File: src/rtl/pipelined_carry_adder.sv
// Pipelined ripple-carry adder/subtractor: one operand slice per stage, carry registered
// between stages, operand skew and result deskew registers so the full word emerges at once.
module pipelined_carry_adder #(
    parameter int WIDTH  = 16,
    parameter int STAGES = 4
) (
    input  logic             clk,
    input  logic             rst,
    input  logic             in_valid,
    output logic             in_ready,
    input  logic [WIDTH-1:0] a,
    input  logic [WIDTH-1:0] b,
    input  logic             cin,
    input  logic             sub,
    output logic             out_valid,
    input  logic             out_ready,
    output logic [WIDTH-1:0] s,
    output logic             cout,
    output logic             overflow
);
    localparam int SL = WIDTH / STAGES;

    generate
        if (WIDTH < 2 || STAGES < 1 || (WIDTH % STAGES) != 0) begin : g_bad_params
            $error("pipelined_carry_adder: WIDTH must be >= 2 and a multiple of STAGES >= 1");
        end
    endgenerate

    logic w_stall;

    assign w_stall  = g_stage[STAGES-1].r_valid && !out_ready;
    assign in_ready = !w_stall;

    genvar gi;
    generate
        for (gi = 0; gi < STAGES; gi++) begin : g_stage
            localparam int LO = gi * SL;
            localparam int HI = WIDTH - LO;

            logic             w_v_in;
            logic             w_c_in;
            logic [HI-1:0]    w_a_in;
            logic [HI-1:0]    w_b_in;
            logic [SL:0]      w_slice;
            logic [LO+SL-1:0] w_sum_next;

            logic             r_valid;
            logic             r_carry;
            logic [LO+SL-1:0] r_sum;

            // Subtraction is folded in up front: a + ~b + ~cin, so later stages only add.
            if (gi == 0) begin : g_in
                assign w_v_in     = in_valid;
                assign w_c_in     = cin ^ sub;
                assign w_a_in     = a;
                assign w_b_in     = sub ? ~b : b;
                assign w_sum_next = w_slice[SL-1:0];
            end else begin : g_in
                assign w_v_in     = g_stage[gi-1].r_valid;
                assign w_c_in     = g_stage[gi-1].r_carry;
                assign w_a_in     = g_stage[gi-1].g_ops.r_a;
                assign w_b_in     = g_stage[gi-1].g_ops.r_b;
                assign w_sum_next = {w_slice[SL-1:0], g_stage[gi-1].r_sum};
            end

            assign w_slice = {1'b0, w_a_in[SL-1:0]} + {1'b0, w_b_in[SL-1:0]}
                           + {{SL{1'b0}}, w_c_in};

            always_ff @(posedge clk or posedge rst) begin
                if (rst) begin
                    r_valid <= 1'b0;
                    r_carry <= 1'b0;
                    r_sum   <= '0;
                end else if (!w_stall) begin
                    r_valid <= w_v_in;
                    if (w_v_in) begin
                        r_carry <= w_slice[SL];
                        r_sum   <= w_sum_next;
                    end
                end
            end

            if (gi < STAGES - 1) begin : g_ops
                logic [HI-SL-1:0] r_a;
                logic [HI-SL-1:0] r_b;

                always_ff @(posedge clk or posedge rst) begin
                    if (rst) begin
                        r_a <= '0;
                        r_b <= '0;
                    end else if (!w_stall && w_v_in) begin
                        r_a <= w_a_in[HI-1:SL];
                        r_b <= w_b_in[HI-1:SL];
                    end
                end
            end else begin : g_last
                logic r_ovf;

                // Carry into the MSB is recovered from the MSB sum bit and its operand bits.
                always_ff @(posedge clk or posedge rst) begin
                    if (rst) begin
                        r_ovf <= 1'b0;
                    end else if (!w_stall && w_v_in) begin
                        r_ovf <= w_a_in[SL-1] ^ w_b_in[SL-1] ^ w_slice[SL-1] ^ w_slice[SL];
                    end
                end
            end
        end
    endgenerate

    assign out_valid = g_stage[STAGES-1].r_valid;
    assign s         = g_stage[STAGES-1].r_sum;
    assign cout      = g_stage[STAGES-1].r_carry;
    assign overflow  = g_stage[STAGES-1].g_last.r_ovf;

endmodule

File: config.mk
export PLATFORM = ihp-sg13g2
export DESIGN_NAME = pipelined_carry_adder
export DESIGN_NICKNAME = d
export VERILOG_FILES = /design/src/rtl/pipelined_carry_adder.sv
export SDC_FILE = /design/constraint.sdc
export NUM_CORES = 1
export LEC_CHECK = 0
export ABC_CLOCK_PERIOD_IN_PS = 2100
export BUFFER_PORTS_ARGS = -buffer_cell sg13g2_buf_4
export CAP_MARGIN = 20
export CORE_ASPECT_RATIO = 1.5
export CORE_MARGIN = 25
export CORE_UTILIZATION = 40
export DETAILED_ROUTE_END_ITERATION = 12
export GPL_ROUTABILITY_DRIVEN = 0
export MAX_ROUTING_LAYER = Metal4
export PLACE_DENSITY = 0.64
export SETUP_SLACK_MARGIN = 0.4
export SYNTH_ARGS = -nofsm -noshare
export SYNTH_HDL_FRONTEND = slang
export SYNTH_SLANG_ARGS = --single-unit
File: constraint.sdc
create_clock -name clk -period 2.1 [get_ports clk]
set_input_delay 0.21 -clock clk [delete_from_list [all_inputs] [get_ports clk]]
set_output_delay 0.21 -clock clk [all_outputs]
set_load 0.1 [all_outputs]
=== Word-level counts from Yosys, hierarchy flattened ===
Cells that the tools add are included.

* Register bits after elaboration: 97
* Bits of input ports: 38
* Output and inout port bits: 20
* Logic and storage cells: 45

* Add/subtract/negate cells: 8
* Multiplexer cells: 1
* Bitwise gates (word level): 6
* Reductions and logical operators: 11

{| class="wikitable"
|+ Operators by type and width
! kind !! count
|-
| $add 4x4->5 || 4
|-
| $add 5x1->5 || 4
|-
| $mux 16 || 1
|-
| $not 16->16 || 1
|-
| $reduce_and 2->1 || 4
|-
| $logic_and 1x1->1 || 5
|-
| $xor 1x1->1 || 4
|-
| $logic_not 1->1 || 2
|-
| $not 1->1 || 1
|}

=== Logic depth before layout (Yosys ltp) ===
Gate-level depths: netlist of run 1.

* Word-level depth: 4
* Gate-level depth with buffers: 7
* Depth with buffers taken out: 6

=== Worst setup path after synthesis of run 1 ===
OpenSTA, ideal clock, no wires.

* Path type: register to register
* Start: register g_stage[3].r_valid, in the netlist out_valid
* End: register g_stage[2].r_carry
* Setup time: 0.123 ns
* Data arrival time: 1.393 ns
* Required time: 1.977 ns
* Path slack: 0.584 ns
* Stages on the path, launching flop included: 7
* Path buffers: 2
* Clock period less this slack: 1.516 ns
* Path through: dfrbpq_1 -> nand2b_1 -> buf_2 -> buf_1 -> nand3_1 -> a221oi_1 -> nand3b_1

* Longest elaborated chain between the ends: 3

{| class="wikitable"
|+ Ends and longest elaborated chain
! what !! line !! source
|-
| from (decl) || 47 || <nowiki>logic r_valid;</nowiki>
|-
| from (signal assigned) || 75 || <nowiki>r_valid <= w_v_in;</nowiki>
|-
| $logic_and 1x1->1 || 31 || <nowiki>assign w_stall = g_stage[STAGES-1].r_valid && !out_ready;</nowiki>
|-
| $not 1->1 (no source line) || - ||
|-
| $reduce_and 2->1 (no source line) || - ||
|-
| to (signal assigned) || 77 || <nowiki>r_carry <= w_slice[SL];</nowiki>
|-
| to (decl) || 48 || <nowiki>logic r_carry;</nowiki>
|}

Every way passes these cells.
A chain may end at the register's enable or synchronous reset.

=== Final worst setup path of run 1 ===
* Start: register g_stage[3].r_valid, in the netlist out_valid
* End: register g_stage[2].r_sum[1]

* Longest elaborated chain between the ends: 3

{| class="wikitable"
|+ Ends and longest elaborated chain
! what !! line !! source
|-
| $logic_and 1x1->1 || 31 ||
|-
| $not 1->1 (no source line) || - ||
|-
| $reduce_and 2->1 (no source line) || - ||
|-
| to (signal assigned) || 78 || <nowiki>r_sum <= w_sum_next;</nowiki>
|-
| to (decl) || 49 || <nowiki>logic [LO+SL-1:0] r_sum;</nowiki>
|}

Every way passes these cells.

==> results of run 1 <==
## per-layer routing
| layer | track usage [%] | wire, um | vias up |
|---|---|---|---|
| Metal5 | - | 0 | - |
| Metal4 | 0 | 62 | 0 |
| Metal3 | 7.37 | 5350 | 23 |
| Metal2 | 10.9 | 6210 | 1149 |
| Metal1 | - | - | 1614 |
## stage by stage
| step | total power [mW] | util, % | instance area, sq um |
|---|---|---|---|
| finish | 7.86 | 50.3 | 9940 |
| floorplan | 5.70 | - | 8180 |
| detailed placement | 6.24 | 46.1 | 9100 |
| global placement | 6.19 | 46.1 | 9100 |
| CTS | 7.96 | 50.3 | 9940 |
| global route | 8.26 | 50.3 | 9940 |
## synth_stat cells (all sizes together)
cell type | instances | area share (%)
a21o | 6 | 0.93
o21ai | 45 | 5.0
and3 | 3 | 0.47
a221oi | 4 | 0.71
and2 | 6 | 0.67
inv | 11 | 0.73
nand2b | 6 | 0.67
a21oi | 7 | 0.91
a22oi | 4 | 0.53
nor2b | 4 | 0.49
nand4 | 1 | 0.13
nor3 | 6 | 0.75
nor2 | 11 | 0.98
or4 | 1 | 0.18
mux2 | 61 | 14
nand2 | 40 | 3.6
or2 | 7 | 0.78
buf | 24 | 2.7
xor2 | 8 | 1.4
nand3 | 4 | 0.44
nand3b | 2 | 0.31
dfrbpq | 97 | 58
xnor2 | 34 | 6.0
## report_power, final
part	switching, mW	internal, mW
registers	0.337	3.60
logic	1.21	1.02
clock network	0.534	1.16
total	2.08	5.78
## flip-flops by register name, indices dropped and copies added, names as in the netlist
signal,flops
cout,1
out_valid,1
g_stage.r_sum,24
s,16
g_stage.g_ops.r_b,24
g_stage.g_ops.r_a,24
g_stage.r_carry,3
g_stage.r_valid,3
overflow,1
## worst min-delay path by stage
| stage | end | depth (start not counted) | start |
|---|---|---|---|
| floorplan | g_stage[0].g_ops.r_b[10]$_DFFE_PP0P_ | 2 | g_stage[0].g_ops.r_b[10]$_DFFE_PP0P_ |
| global placement | g_stage[2].r_sum[11]$_DFFE_PP0P_ | 2 | g_stage[2].r_sum[11]$_DFFE_PP0P_ |
| detailed placement | overflow$_DFFE_PP0P_ | 2 | overflow$_DFFE_PP0P_ |
| CTS | g_stage[0].g_ops.r_a[6]$_DFFE_PP0P_ | 2 | a[10] |
| global route | g_stage[0].g_ops.r_a[10]$_DFFE_PP0P_ | 2 | a[14] |
| finish | g_stage[0].g_ops.r_a[6]$_DFFE_PP0P_ | 2 | a[10] |
## layout make-up
| class | count | area share, % |
|---|---|---|
| flip-flops and latches | 97 | 47.8 |
| inverters | 11 | 0.621 |
| clock buffers | 17 | 7.54 |
| repair buffers | 98 | 11.5 |
| multi-input cells | 260 | 31.7 |
| clock inverters | 15 | 0.822 |
## critical path, stage by stage (launching register included)
cell      delay [ns]
dfrbpq_1        0.18
nand2b_1        0.17
buf_1           0.18
nand2_1         0.17
buf_1           0.24
mux2_1          0.21
## cells by family after synthesis
kind of cell | share of synthesized area, %
buf+inv | 3.40
simple gates | 9.41
xor+xnor | 7.46
compound gates | 8.08
mux | 13.5
flops | 58.1
==> metrics.csv, run 1 <==
stage,metric,value,unit
outcome,status,finished with violations,
outcome,violations,max-fanout violations,
cells_and_area,drive_gt1_share,16.5,%
cts,clkLatencyLatePin,0.30,ns
critical_path,arrival,1.44,ns
die,dieWidth,167,um
cells_and_area,nNetsFinal,523,
cts,h-tree-depth,4,
cts,clk_pin_slew,0.03,ns
global_route,grt_pass1_vias,3106,
sta,setup_viol,0,
cts,cts-hold-fix-buffers,0,
yosys,ys_seq_elements,97,
critical_path,crit_type,flop to flop,
yosys,synth.distinct_cells,28,
cells_and_area,ff_latch_area,0.00475,sq mm
cells_and_area,synthToLayoutAreaGrowth,21.5,%
cts,cts_sinks,97,
cells_and_area,antenna_cells,0,
worst_hold_path,hold_class,input pin to flop,
yosys,syn_area,0.00818,sq mm
global_route,grt_pass1_wl,19100,um
route,avgViaCountPerCell,5.59,
cells_and_area,final_common_cell,dfrbpq_1,
global_route,grt.total_usage,6.19,%
route,num_vias,2786,
cells_and_area,multiInputGateArea,0.00315,sq mm
sta,rsz0062_at_grt,no,
critical_path,path_max_fanout,8,
die,core,0.0198,sq mm
critical_path,r2r-start,out_valid$_DFFE_PP0N_,
route,route.detailed.wl_per_inst,23.3,um
sta,fin_crit_sh,60.0,%
critical_path,r2r_slack,0.84,ns
yosys,synth_area_per_cell,20.9,sq um
power,p_per_area,792,mW/mm^2
die,dieArea,0.0375,sq mm
cells_and_area,layout_common_cells,"dfrbpq_1, mux2_1, buf_4",
critical_path,required,2.28,ns
power,leakage,695,nW
cts,cts_buffers,17,
sta,slew_violations,0,
cells_and_area,stdcell_count,498,
sta,tns,0,ns
cts,clockBufferDepth,2,
critical_path,crit_path_start,out_valid$_DFFE_PP0N_,
route,drt-pass1-iter-count,4,
placement,dp.cells,466,
placement,port_buffers,57,
critical_path,worstSetupEndpoint,g_stage[2].r_sum[1]$_DFFE_PP0P_,
yosys,synth_nets,430,
yosys,yosys_warnings,1,
die,taps,0,
global_route,antenna_found_initial,0,
placement,hpwl,9520,um
sta,fin_skew,0.00555,ns
critical_path,r2r_cells,5,
sta,hold_viol,0,
die,start_util,41.4,%
route,drt_first_iter_violations,71,
sta,fin_hold_ws,0.103,ns
job,maxCapViolCount,0,
yosys,netlist_instances,392,
global_route,grt_max_degree,17,
route,totalWireLength,11600,um
die,die_height,225,um
sta,worst-slew-pin-transition,0.292,ns
critical_path,rr_endpoint,g_stage[2].r_sum[1]$_DFFE_PP0P_,
power,ir_worst_vdd,0.0102,V
route,ant_nets,0,
sta,drv_fanout,1,
sta,fin_ws,0.840,ns
cts,cts_setup_buffers,0,
route,drc,0,
sta,fin_crit,1.26,ns
yosys,seq_area_frac_synth,58.1,%
die,io_pins,58,
die,rows,45,
global_route,grt_overflow_total,0,
placement,dp_slack,0.709,ns
sta,clock.fmax,794,MHz
critical_path,cp-start-kind,flop,
cts,cts_tree,done,
critical_path,end_kind,flop,
cells_and_area,fill_cells,1061,
sta,slew_headroom,88.3,%
cts,cts_resized,0,
cts,cts.root.buffer_cell,buf_8,
Power figures use the tool's default switching activity.
==> run 2: changes to the inputs <==
ABC_CLOCK_PERIOD_IN_PS = 1200   (was 2100)
PLACE_DENSITY = 0.62   (was 0.64)
clock period = 1.2 ns   (was 2.1 ns; I/O delays follow)
==> metrics.csv, run 2 (synthesis gave the netlist of run 1 again) <==
stage,metric,value,unit,change
outcome,status,finished with violations,,
outcome,violations,max-fanout violations,,
cts,cts_sinks,97,,unchanged
cts,h-tree-depth,4,,unchanged
global_route,grt_overflow_total,0,,unchanged
sta,fin_skew,0.00657,ns,+0.00102 ns
die,io_pins,58,,unchanged
sta,hold_viol,0,,unchanged
cells_and_area,fin_util,58.6,%,+8.3 points
route,drt_first_iter_violations,128,,+80%
route,ant_nets,0,,unchanged
placement,dpl-instance-area,0.00924,sq mm,+1.4%
sta,worst-slew-pin-transition,0.235,ns,-0.0577 ns
placement,hpwl,9680,um,+1.6%
route,drc,0,,unchanged
cells_and_area,fill_cells,1008,,-5.0%
power,p_per_area,1330,mW/mm^2,+69%
die,dieWidth,167,um,unchanged
sta,drv_fanout,1,,unchanged
cells_and_area,multiInputGateArea,0.00329,sq mm,+4.4%
die,die_height,225,um,unchanged
cts,clk_pin_slew,0.03,ns,about the same
cells_and_area,reg_top3,"g_stage.g_ops.r_a: 24 flops, g_stage.g_ops.r_b: 24 flops, g_stage.r_sum: 24 flops",,
sta,rsz0062_at_grt,yes,,
critical_path,required,1.37,ns,-0.91 ns
global_route,grt_pass1_vias,3242,,+4.4%
global_route,grt_pass1_wl,20300,um,+6.6%
critical_path,path_max_fanout,4,,-4
sta,fin_crit,0.984,ns,-0.276 ns
die,dieArea,0.0375,sq mm,unchanged
cts,clkLatencyLatePin,0.30,ns,about the same
cells_and_area,final_area,0.0116,sq mm,+16%
power,totalPowerFinal,15.4,mW,+96%
cells_and_area,nNetsFinal,587,,+12%
sta,setup_viol,0,,unchanged
critical_path,arrival,1.16,ns,-0.28 ns
sta,slew_headroom,90.6,%,+2.3 points
cts,cts_tree,done,,
critical_path,cp-start-kind,flop,,
route,avgViaCountPerCell,5.41,,-3.2%
cts,cts.root.buffer_cell,buf_8,,
power,leakage,622,nW,-11%
cts,clockBufferDepth,2,,unchanged
route,route.detailed.wl_per_inst,23.1,um,-0.89%
die,core,0.0198,sq mm,unchanged
die,rows,45,,unchanged
cells_and_area,synthToLayoutAreaGrowth,41.6,%,
cells_and_area,ff_latch_area,0.00478,sq mm,+0.50%
cells_and_area,drive_gt1_share,31.9,%,+15 points
cells_and_area,layout_common_cells,"dfrbpq_1, mux2_1, buf_1",,
sta,fin_crit_sh,82.0,%,+22 points
power,ir_worst_vdd,0.0193,V,+89%
global_route,grt.total_usage,6.54,%,+0.35 points
sta,slew_violations,0,,unchanged
critical_path,crit_type,flop to flop,,
route,num_vias,3043,,+9.2%
cells_and_area,antenna_cells,0,,unchanged
job,maxCapViolCount,0,,unchanged
global_route,antenna_found_initial,0,,unchanged
sta,clock.fmax,1020,MHz,+28%
die,start_util,41.4,%,unchanged
placement,port_buffers,57,,unchanged
route,drt-pass1-iter-count,4,,unchanged
critical_path,end_kind,flop,,
cts,cts_buffers,17,,unchanged
sta,tns,0,ns,unchanged
cells_and_area,final_common_cell,dfrbpq_1,,
worst_hold_path,hold_class,input pin to flop,,
route,totalWireLength,13000,um,+12%
cells_and_area,stdcell_count,562,,+13%
die,taps,0,,unchanged
global_route,grt_max_degree,17,,unchanged
placement,dp.cells,475,,+1.9%
-- run 2: cell count changes in the layout (fill, tap and decap cells not counted), sizes merged --
cell / before / now
dlygate4sd3: 0 / 4
buf: 115 / 175
-- run 2: final timing paths --
kind,endpoint,start,slack (ns),cells after the start
hold / removal,g_stage[0].g_ops.r_a[4]$_DFFE_PP0P_,a[8],0.02,2
setup / recovery,overflow$_DFFE_PP0P_,g_stage[2].r_carry$_DFFE_PP0P_,0.22,6
min in group asynchronous,g_stage[0].g_ops.r_a[10]$_DFFE_PP0P_,rst,0.03,2
setup reg to reg,overflow$_DFFE_PP0P_,g_stage[2].r_carry$_DFFE_PP0P_,0.22,6
hold reg to reg,g_stage[2].r_sum[9]$_DFFE_PP0P_,g_stage[2].r_sum[9]$_DFFE_PP0P_,0.28,2
max in group asynchronous,g_stage[1].g_ops.r_b[1]$_DFFE_PP0P_,rst,0.74,4
-- run 2: metal layers --
layer	wire [um]	GRT usage, %
Metal3	5520	7.27
Metal2	7410	12.1
Metal4	67	0
Metal5	0	-
-- run 2: area by class of cell --
class	instances	share of cell area, %
clock buffers	17	6.47
clock inverters	15	0.705
inverters	11	0.564
multi-input cells	260	28.4
flip-flops and latches	97	41.3
repair buffers	162	22.6
-- run 2: where the power goes --
group | total, mW | switching (mW) | internal [mW]
logic | 5.46 | 2.46 | 3.00
clock network | 2.98 | 0.952 | 2.03
registers | 7.00 | 0.667 | 6.34
-- run 2: worst max-delay path, stage by stage, from the launching register on --
cell      delay [ns]
dfrbpq_2        0.19
a21o_1          0.11
and3_1          0.13
o21ai_1         0.08
a21oi_2         0.10
mux2_1          0.18
o21ai_1         0.07
-- run 2: repair_timing --
action | CTS | global route
pin swaps | 20 | 19
endpoints found under the setup margin | 108 | 107
endpoints found under the hold margin | 0 | 4
setup buffers | 32 | 19
gates resized for setup | 68 | 78
hold buffers | 0 | 4
-- run 2: through the flow --
stage | hold WS (ns) | setup WS [ns]
6_report | 0.0156 | 0.216
5_1_grt | -0.000671 | 0.140
4_1_cts | 0.000466 | 0.196
3_5_place_dp | 0.278 | 0.112
3_3_place_gp | 0.272 | 0.149
2_1_floorplan | 0.251 | 0.112
